===== src/rtl/can_pkg.sv =====
// Shared CAN bit-level constants for the transmit stuffer and the receive destuffer.
package can_pkg;

    localparam logic DOMINANT          = 1'b0;
    localparam logic RECESSIVE         = 1'b1;

    // Default run length of equal bits that forces a stuff bit.
    localparam int   STUFF_LEN_DEFAULT = 5;

    // Width of the equal-bit run counter (run lengths up to 7).
    localparam int   BIT_CNT_W         = 3;

endpackage


===== src/rtl/can_bit_monitor.sv =====
// Bus readback monitor: compares the bus level against the driven level at the
// sample point and reports a mismatch as a one-cycle pulse.
module can_bit_monitor
    import can_pkg::*;
(
    input  logic clock,
    input  logic resetN,
    input  logic samplePoint,
    input  logic canRX,
    input  logic canTX,
    output logic bitError
);

    logic bit_error_reg;

    // Register the readback compare; canTX here is the value driven before this edge.
    always_ff @(posedge clock or negedge resetN) begin
        if (!resetN) begin
            bit_error_reg <= 1'b0;
        end else begin
            bit_error_reg <= samplePoint && (canRX != canTX);
        end
    end

    assign bitError = bit_error_reg;

endmodule


===== src/rtl/can_bit_stuffer_tx.sv =====
// Transmit-side CAN bit stuffer: one-entry holding register fed by the frame
// builder, equal-bit run counter, stuff-bit insertion on txPoint, and bus
// readback checking through can_bit_monitor.
module can_bit_stuffer_tx
    import can_pkg::*;
#(
    parameter int   STUFF_LEN = STUFF_LEN_DEFAULT,
    parameter logic RECESSIVE = can_pkg::RECESSIVE
)(
    input  logic clock,
    input  logic resetN,
    input  logic txPoint,
    input  logic samplePoint,
    input  logic bsOnOff,
    input  logic dataIn,
    input  logic dataValid,
    output logic dataReady,
    input  logic canRX,
    output logic canTX,
    output logic stuffing,
    output logic bitError,
    output logic underrun
);

    localparam logic [BIT_CNT_W-1:0] STUFF_CNT = BIT_CNT_W'(STUFF_LEN);
    localparam logic [BIT_CNT_W-1:0] CNT_ONE   = BIT_CNT_W'(1);

    logic                 tx_reg,        tx_next;
    logic                 stuffing_reg,  stuffing_next;
    logic                 hold_full_reg, hold_full_next;
    logic                 hold_bit_reg,  hold_bit_next;
    logic [BIT_CNT_W-1:0] count_reg,     count_next;
    logic                 last_reg,      last_next;
    logic                 underrun_reg,  underrun_next;

    logic stuff_pending;
    logic accept;

    assign stuff_pending = (count_reg == STUFF_CNT);
    // Accept only into an empty holding register, so accept and consume never coincide.
    assign accept        = dataValid && !hold_full_reg;

    // Next-state: holding register handshake plus per-bit-time drive decision.
    always_comb begin
        tx_next        = tx_reg;
        stuffing_next  = stuffing_reg;
        hold_full_next = hold_full_reg;
        hold_bit_next  = hold_bit_reg;
        count_next     = count_reg;
        last_next      = last_reg;
        underrun_next  = 1'b0;

        if (accept) begin
            hold_full_next = 1'b1;
            hold_bit_next  = dataIn;
        end

        if (txPoint) begin
            if (stuff_pending) begin
                // Stuff bit goes out even if stuffing was just disabled after the last CRC bit.
                tx_next       = ~last_reg;
                stuffing_next = 1'b1;
                last_next     = ~last_reg;
                count_next    = bsOnOff ? CNT_ONE : '0;
            end else if (hold_full_reg) begin
                tx_next        = hold_bit_reg;
                stuffing_next  = 1'b0;
                hold_full_next = 1'b0;
                last_next      = hold_bit_reg;
                if (!bsOnOff) begin
                    count_next = '0;
                end else if ((hold_bit_reg == last_reg) && (count_reg != '0)) begin
                    count_next = count_reg + CNT_ONE;
                end else begin
                    count_next = CNT_ONE;
                end
            end else begin
                // Nothing to send: idle recessive and restart the run count.
                tx_next       = RECESSIVE;
                stuffing_next = 1'b0;
                count_next    = '0;
                last_next     = RECESSIVE;
                underrun_next = bsOnOff;
            end
        end
    end

    // State registers; reset drops any held bit and any pending stuff bit.
    always_ff @(posedge clock or negedge resetN) begin
        if (!resetN) begin
            tx_reg        <= RECESSIVE;
            stuffing_reg  <= 1'b0;
            hold_full_reg <= 1'b0;
            hold_bit_reg  <= RECESSIVE;
            count_reg     <= '0;
            last_reg      <= RECESSIVE;
            underrun_reg  <= 1'b0;
        end else begin
            tx_reg        <= tx_next;
            stuffing_reg  <= stuffing_next;
            hold_full_reg <= hold_full_next;
            hold_bit_reg  <= hold_bit_next;
            count_reg     <= count_next;
            last_reg      <= last_next;
            underrun_reg  <= underrun_next;
        end
    end

    assign canTX     = tx_reg;
    assign stuffing  = stuffing_reg;
    assign dataReady = ~hold_full_reg;
    assign underrun  = underrun_reg;

    can_bit_monitor u_monitor (
        .clock       (clock),
        .resetN      (resetN),
        .samplePoint (samplePoint),
        .canRX       (canRX),
        .canTX       (tx_reg),
        .bitError    (bitError)
    );

endmodule


===== config.mk =====
export PLATFORM = asap7
export DESIGN_NAME = can_bit_stuffer_tx
export DESIGN_NICKNAME = d
export VERILOG_FILES = /design/src/rtl/can_pkg.sv /design/src/rtl/can_bit_monitor.sv /design/src/rtl/can_bit_stuffer_tx.sv
export SDC_FILE = /design/constraint.sdc
export NUM_CORES = 1
export LEC_CHECK = 0
export BUFFER_PORTS_ARGS = -buffer_cell BUFx2_ASAP7_75t_R
export CAP_MARGIN = 0
export CORE_AREA = 2 2 6.1 6.3
export CORNER = TC
export CTS_CLUSTER_DIAMETER = 50
export DETAILED_ROUTE_END_ITERATION = 8
export DIE_AREA = 0 0 8.1 8.3
export PLACE_DENSITY_LB_ADDON = 0.15
export RECOVER_POWER = 25
export SLEW_MARGIN = 20
export SYNTH_ARGS = -nofsm -noshare
export SYNTH_HDL_FRONTEND = slang
export SYNTH_HIERARCHICAL = 1
export SYNTH_MINIMUM_KEEP_SIZE = 0
export SYNTH_SLANG_ARGS = --single-unit

===== constraint.sdc =====
# times in ps, capacitances in fF
create_clock -name clock -period 215 [get_ports clock]
set_input_delay 21.5 -clock clock [delete_from_list [all_inputs] [get_ports clock]]
set_output_delay 21.5 -clock clock [all_outputs]
set_load 10 [all_outputs]

==> metrics, run 1 <==
Pwr per Cell Area between 10000 and 15000 nW/um^2; Total Power 0.0001403 W; setup tns final 0 ps; GRT overflow 0; register bit total from synthesis 9; Tmin final around 210 ps; number of global-route vias before repair 478; post-synth cell types 21; IO buf count 12; Worst Setup SP last_reg; Synth Instances between 40 and 50; CP endpoint count_reg[1]; reg2reg start last_reg; ant diodes 0; layout cell share with drive strength beyond 1 a little over two fifths; Critical Path AT 229 ps; M3 routed WL 62 um; first-pass GRT wire length 209 um; post-route ant nets 0; Clock Latency Late Sink 38 ps; Final setup viols 0; Placed Instances 98; ys async rst share 100.0%; R2R Path End count_reg[1]; DRC viols 0; core area approximately 16 um^2; area of placed instances 8.938 um^2; DRC marker count from the first detailed-route iteration 14; warning count from the yosys run 33; wire length per cell between 1 and 1.5 um; Maximum Capacitance Violations 0; post-CTS sizing 0; Finished Cell Area approximately 9.6 um^2; run status complete, no violations; Hold Buf Count CTS 3; max reg flops 3; Max VDD drop ~0.0027 V; Worst EP required 237 ps; post-detailed-routing wire length 135 um; GPL Wtd Cong 0.4864; most common library cells after synthesis 9 x DFFASRHQNx1, 9 x INVx1, 3 x AND3x1, 3 x AO21x1, 3 x OR2x2; Yosys top cell by area DFFASRHQNx1; Die Wd 8.100 um; CTS Buffer Depth 2; TritonCTS buffer count 3; Clock transition at path regs 18 ps; clk_skew 2.552 ps; largest net degree at the start of global routing 10; Fill cells 91; startpoint type of the worst setup path flop; relative slew slack 83.89%; Top Layer Used M5; RSZ-0062 raised after global routing no; Pleak 6.013 nW; Achievable Freq 4.840 GHz; die area a little under 70 um^2; Initial Util 41.89%; Hold Fails Final Rpt 0; max-slew violation count 0; endpoint class of the critical path flop; Layout Cells excl Fill 107; Area growth, synth to finish 41.50%; post-synth design cell area about 6.8 um^2; DR vias 502; Mean Syn Cell Area 0.1413 um^2; Seq/Total Area, Yosys 50.32%; DP HPWL 106.1 um; Die Y 8.300 um; worst hold path type input port to async pin; Min Hold Slack 3.043 ps; CTS tree done; worst slew pin tran approximately 52 ps; R2R cell count 4; via/cell ratio around 4.7; maximum fanout along the worst path 3; Area contributors post-synth DFFASRHQNx1 50%, INVx1 5.8%, AND3x1 3.9%; clock sink count 9; M2 WL 49 um; Tcrit/Tclk final 96.10%; final-stage net count 86; Root Buffer Master BUFx2; drt pass-1 iters 2; row cnt 15; M4 wire length 17 um; Setup Buffers After CTS 0; H-tree levels 1; Total GRT Usage 2.500%; I/O pin cnt 13; Top FF cell, synth DFFASRHQNx1; crit path kind flop to flop; Worst R2R Setup Slack 8 ps; area share of the largest cell type after synthesis 50.32%
[worst min-delay path by stage]
stage             from      endpoint  slack, ps
2_1_floorplan   resetN  hold_bit_reg         -5
3_3_place_gp    resetN  count_reg[2]         24
3_5_place_dp    resetN  count_reg[2]         24
4_1_cts        bsOnOff      underrun        0.3
5_1_grt         resetN  hold_bit_reg          1
6_report        resetN  hold_bit_reg          3
[critical path, cell delays in order (launching register included)]
cell,delay [ps]
DFFASRHQNx1,69
XNOR2x1,31
AND3x1,33
AND5x1,40
AO21x2,17
[placed cells by master (no fill, tap or decap)]
master	n
BUFx2	21
INVx1	9
DFFASRHQNx1	9
TIEHIx1	9
OR2x2	3
AND3x1	3
AO21x1	3
OR3x1	2
AND4x1	2
NAND2x1	2
OA21x2	2
BUFx3	2
INVx2	1
XNOR2x1	1
AND5x1	1
AO21x2	1
OAI21x1	1
AOI21x1	1
AO22x2	1
OA211x2	1
XOR2x1	1
AND2x4	1
[routing by layer]
| layer | vias up | GRT usage [%] |
|---|---|---|
| M1 | 200 | - |
| M2 | 271 | 5.076 |
| M4 | 6 | 1.800 |
| M7 | - | 0 |
| M3 | 25 | 4.318 |
| M5 | 0 | 1.182 |
| M6 | 0 | 0 |
[cells by family (layout without fill, tap and decap cells)]
logic type | after synthesis | count (layout) | synth area share [%]
xor gates and xnor gates | 2 | 2 | 5.161
and+or+nand+nor | 14 | 14 | 19.78
other | 2 | 9 | 1.290
buffers and inverters | 11 | 33 | 7.742
DFF | 9 | 9 | 50.32
AOI/OAI and AO/OA | 10 | 10 | 15.70
[cell type report]
| type | instances | area [um^2] | share of cell area (%) |
|---|---|---|---|
| inverter | 10 | 0.4520 | 4.711 |
| tie | 9 | 0.3937 | 4.103 |
| clock buffer | 4 | 0.2916 | 3.040 |
| multi-input combinational | 26 | 2.756 | 28.72 |
| timing repair buffer | 19 | 1.414 | 14.74 |
| sequential | 9 | 3.412 | 35.56 |
| tap | 30 | 0.8748 | 9.119 |
[report_power, final]
part           internal [W]  total (W)  switching (W)
combinational     0.0000229  0.0000549      0.0000320
clock             0.0000188  0.0000361      0.0000173
sequential        0.0000446  0.0000494     0.00000476
total             0.0000863   0.000140      0.0000541
[metrics by stage]
step / setup WS [ps] / utilization [%]
global route: 2.101 / 59.28
global placement: 14.89 / 55.23
detailed placement: 11.44 / 55.23
finish: 8.390 / 59.28
CTS: 7.725 / 58.38
floorplan: -37.20 / -
No activity file was read; power rests on OpenSTA's default activity.
==> run 2, diff against run 1 <==
--- a/config.mk
+++ b/config.mk
@@ -10,11 +10,12 @@
 export CORE_AREA = 2 2 6.1 6.3
 export CORNER = TC
 export CTS_CLUSTER_DIAMETER = 50
+export CTS_CLUSTER_SIZE = 40
 export DETAILED_ROUTE_END_ITERATION = 8
 export DIE_AREA = 0 0 8.1 8.3
 export PLACE_DENSITY_LB_ADDON = 0.15
-export RECOVER_POWER = 25
-export SLEW_MARGIN = 20
+export RECOVER_POWER = 50
+export SLEW_MARGIN = 5
 export SYNTH_ARGS = -nofsm -noshare
 export SYNTH_HDL_FRONTEND = slang
 export SYNTH_HIERARCHICAL = 1
==> run 2 against run 1 <==
Effect of this change:
- clock power is essentially flat
- die area stayed put
- sequential cell count unchanged
- routed wire length did not move
- largest power group unchanged
- highest routed layer unchanged
==> metrics, run 2 (synthesis results as in run 1) <==
run status complete, no violations; Tcrit/Tclk final 96.10%; commonest cells after routing, fill and taps aside 22 x BUFx2, 9 x INVx1, 9 x DFFASRHQNx1, 9 x TIEHIx1; maximum fanout along the worst path 3; M4 wire length 17 um; clk_skew 2.552 ps; DRC marker count from the first detailed-route iteration 14; number of global-route vias before repair 478; drt pass-1 iters 2; crit path kind flop to flop; Max VDD drop 0.002737 V; Finished Cell Area ~9.6 um^2; Critical Path AT ~230 ps; RSZ-0062 raised after global routing no; Achievable Freq 4.840 GHz; max-slew violation count 0; post-CTS sizing 0; Setup Buffers After CTS 0; wire length per cell 1.262 um; Die Wd 8.100 um; post-layout util between 50% and 60%; die area a little under 70 um^2; first-pass GRT wire length 209 um; worst hold path type input port to async pin; DR vias 502; Tmin final 206.6 ps; row cnt 15; M3 routed WL 62 um; Fill cells 90; CTS Buffer Depth 2; core area 16.18 um^2; DP HPWL 106.1 um; Clock Latency Late Sink between 30 and 40 ps; area of the multi-input gates about 2.8 um^2; ant diodes 0; startpoint type of the worst setup path flop; Die Y 8.300 um; relative slew slack between 80% and 90%; reg2reg start last_reg; Final setup viols 0; Pwr per Cell Area 14610 nW/um^2; layout cell share with drive strength beyond 1 42.86%; Root Buffer Master BUFx2; M2 WL 49 um; via/cell ratio 4.692; DP Worst Slack roughly 11 ps; Clock transition at path regs 18 ps; Total GRT Usage 2.500%; H-tree levels 1; Setup WS post-layout 8.391 ps; R2R cell count 4; GPL Wtd Cong a little under 0.5; largest net degree at the start of global routing 10; register area 3.412 um^2; Hold Buf Count CTS 3; setup tns final 0 ps; TritonCTS buffer count 3; CTS tree done; commonest non-fill, non-tap cell in the layout BUFx2; I/O pin cnt 13; final-stage net count 86; clock sink count 9; Area growth, synth to finish 41.28%; Worst EP required 237 ps; Pleak around 6.0 nW; Worst R2R Setup Slack 8 ps; GRT overflow 0; Maximum Capacitance Violations 0; Initial Util 41.89%; DRC viols 0; post-detailed-routing wire length 135 um; Hold Fails Final Rpt 0; endpoint class of the critical path flop; worst slew pin tran 51.54 ps; R2R Path End count_reg[1]; max reg flops 3; area of placed instances 8.938 um^2; post-route ant nets 0; IO buf count 12
[run 2: cell count changes in the layout (fill, tap and decap cells not counted)]
cell	change
BUFx2	+1
BUFx3	-1
[run 2: worst max-delay path by stage]
| stage | startpoint | to | slack, ps | cells past startpoint |
|---|---|---|---|---|
| final | last_reg | count_reg[1] | 8 | 4 |
| after global placement | last_reg | count_reg[1] | 15 | 4 |
| after detailed placement | last_reg | count_reg[1] | 11 | 4 |
| after CTS | last_reg | count_reg[1] | 8 | 4 |
| after global routing | last_reg | count_reg[1] | 2 | 4 |
| after floorplan | hold_full_reg | count_reg[1] | -37 | 4 |
[run 2: report_power, final]
part	internal [W]	switching (W)	leakage (nW)
combinational	0.0000225	0.0000320	4.24
clock	0.0000188	0.0000173	0.273
sequential	0.0000446	0.00000473	1.47
total	0.0000859	0.0000540	5.98
[run 2: metrics by stage]
step / std cells / total power, W / hold slack, ps
5_1_grt: 107 / 0.0001448 / 1.059
3_3_place_gp: 98 / 0.0001032 / 23.83
4_1_cts: 105 / 0.0001406 / 0.3169
3_5_place_dp: 98 / 0.0001039 / 23.80
2_1_floorplan: 55 / 0.00009041 / -5.168
6_report: 107 / 0.0001400 / 3.043
[run 2: area by class of cell]
type / instances / area share (%)
Tap cell: 30 / 9.132
Timing Repair Buffer: 19 / 14.61
Inverter: 10 / 4.718
Sequential cell: 9 / 35.62
Multi-Input combinational cell: 26 / 28.77
Tie cell: 9 / 4.110
Clock buffer: 4 / 3.044
[run 2: critical path: stages, from the launching register on]
cell and delay (ps):
DFFASRHQNx1 69, XNOR2x1 31, AND3x1 33, AND5x1 40
AO21x2 17
[run 2: routing by layer]
layer / track usage (%) / share of wire, % / up-vias
M4: 1.800 / 13 / 6
M2: 5.076 / 36 / 271
M3: 4.318 / 46 / 25
M6: 0 / 0 / 0
M5: 1.182 / 4.4 / 0
M1: - / - / 200
M7: 0 / 0 / -
==> run 3, diff against run 2 <==
==> constraint.sdc (replaced) <==
# times in ps, capacitances in fF
create_clock -name clock -period 190 [get_ports clock]
set_input_delay 19 -clock clock [delete_from_list [all_inputs] [get_ports clock]]
set_output_delay 19 -clock clock [all_outputs]
set_load 10 [all_outputs]
==> run 3 against run 2 <==
Effect of this change:
- the run now ends with negative setup slack unresolved
- global-route usage is 0.25 points higher
- maximum frequency is 3.6% higher
- first-iteration DRC count is 64% lower
- routed wire length is 1.5% higher
- sequential cell count stayed put
- register-to-register slack worse by 18 ps
- hold slack better by 3.1 ps
- critical path type unchanged
- clock skew is 0.48 ps lower
- largest cell class unchanged
==> metrics, run 3 (synthesis results as in run 1) <==
M4 wire length 15 um; via/cell ratio 4.836; run status complete, but fails checks; DRC marker count from the first detailed-route iteration 5; Pwr per Cell Area 16660 nW/um^2; commonest cells after routing, fill and taps aside 18 x BUFx2, 9 x DFFASRHQNx1, 9 x TIEHIx1; ant diodes 0; Hold Fails Final Rpt 0; first-pass GRT wire length 216 um; worst hold path type input port to flop; Min-Delay Startpoint canRX; final-stage net count ~90; GRT overflow 0; hold path endpoint u_monitor/bitError; Tcrit/Tclk final 104.9%; TritonCTS buffer count 3; Hold Path Stages 3; endpoint class of the critical path flop; Clock transition at path regs 18 ps; GPL Wtd Cong 0.4989; Pleak approximately 6.8 nW; R2R cell count 4; Worst EP required 214 ps; relative slew slack 84.03%; Die Wd 8.100 um; RSZ-0062 raised after global routing yes; Tmin final ~200 ps; Min Hold Slack just over 6 ps; clk_skew 2.074 ps; wire length per cell 1.245 um; Achievable Freq 5.016 GHz; core area 16.18 um^2; Total GRT Usage 2.750%; Critical Path AT between 200 and 250 ps; CTS tree done; row cnt 15; failing checks negative setup slack; Max VDD drop 0.002884 V; worst slew pin tran 51.09 ps; reg2reg start last_reg; maximum fanout along the worst path 3; Initial Util 41.89%; number of global-route vias before repair 503; commonest non-fill, non-tap cell in the layout BUFx2; die area 67.23 um^2; setup tns final -16.54 ps; largest net degree at the start of global routing 10; I/O pin cnt 13; startpoint type of the worst setup path flop; max reg flops 3; DP HPWL 111.2 um; Worst R2R Setup Slack -9 ps; drt pass-1 iters 2; Die Y 8.300 um; Setup WS post-layout -9.343 ps; layout cell share with drive strength beyond 1 47.50%; CTS Buffer Depth 2; post-route ant nets 0; Clock Latency Late Sink between 30 and 40 ps; DRC viols 0; post-detailed-routing wire length 137 um; Root Buffer Master BUFx2; H-tree levels 1; IO buf count 12; M3 routed WL 62 um; Fill cells 111; Maximum Capacitance Violations 0; DR vias between 500 and 600; Area growth, synth to finish 47.52%; M2 WL between 40 and 50 um; R2R Path End count_reg[1]; clock sink count 9; crit path kind flop to flop; register area roughly 3.4 um^2; max-slew violation count 0; Final setup viols 3; area of the multi-input gates ~2.8 um^2
==> run 3: cell count changes in the layout (fill, tap and decap cells not counted), sizes merged <==
cell  before  now
BUF       23   26
==> run 3: area by class of cell <==
type	instances	area share, %
flip-flops and latches	9	34.11
multi-input cells	26	27.70
repair buffers	22	17.78
well taps	30	8.746
inverters	10	4.810
tie cells	9	3.936
clock buffers	4	2.915
==> run 3: where the power goes <==
group	switching (W)	internal, W	leakage [nW]
logic	0.0000390	0.0000320	5.08
registers	0.00000438	0.0000505	1.47
clock network	0.0000195	0.0000213	0.273
==> run 3: how the worst max path moves through the flow <==
stage | start | end
4_1_cts | hold_bit_reg | count_reg[1]
2_1_floorplan | hold_full_reg | count_reg[1]
5_1_grt | hold_bit_reg | count_reg[1]
3_5_place_dp | last_reg | count_reg[1]
3_3_place_gp | last_reg | count_reg[1]
6_report | last_reg | count_reg[1]
==> run 3: worst max-delay path, cell delays in order (launching register included) <==
cell and delay, ps:
DFFASRHQNx1 66, XNOR2x1 29, AND3x1 33, AND5x1 39, AO21x2 18
==> run 3: timing repair <==
item | CTS | global route
gates resized for setup | 4 | 2
endpoints found under the setup margin | 4 | 5
hold buffers | 4 | 0
endpoints found under the hold margin | 11 | 0
pin swaps | 3 | 4
setup buffers | 0 | 0
==> run 3: per-stage QoR <==
stage	power, W	instance area [um^2]	std cells	utilization, %	setup WS [ps]
finish	0.0001666	10.00	110	61.80	-9.343
floorplan	0.0001027	7.100	55	-	-61.93
global placement	0.0001221	9.302	102	57.48	-4.108
global route	0.0001740	10.00	110	61.80	-12.20
detailed placement	0.0001228	9.302	102	57.48	-7.940
CTS	0.0001673	9.973	110	61.62	-9.229
==> run 3: metal layers <==
metal	global-route usage (%)	share of wire (%)
M7	0	0
M6	0	0
M5	2.925	12
M4	1.800	11
M3	4.735	45
M2	4.386	31
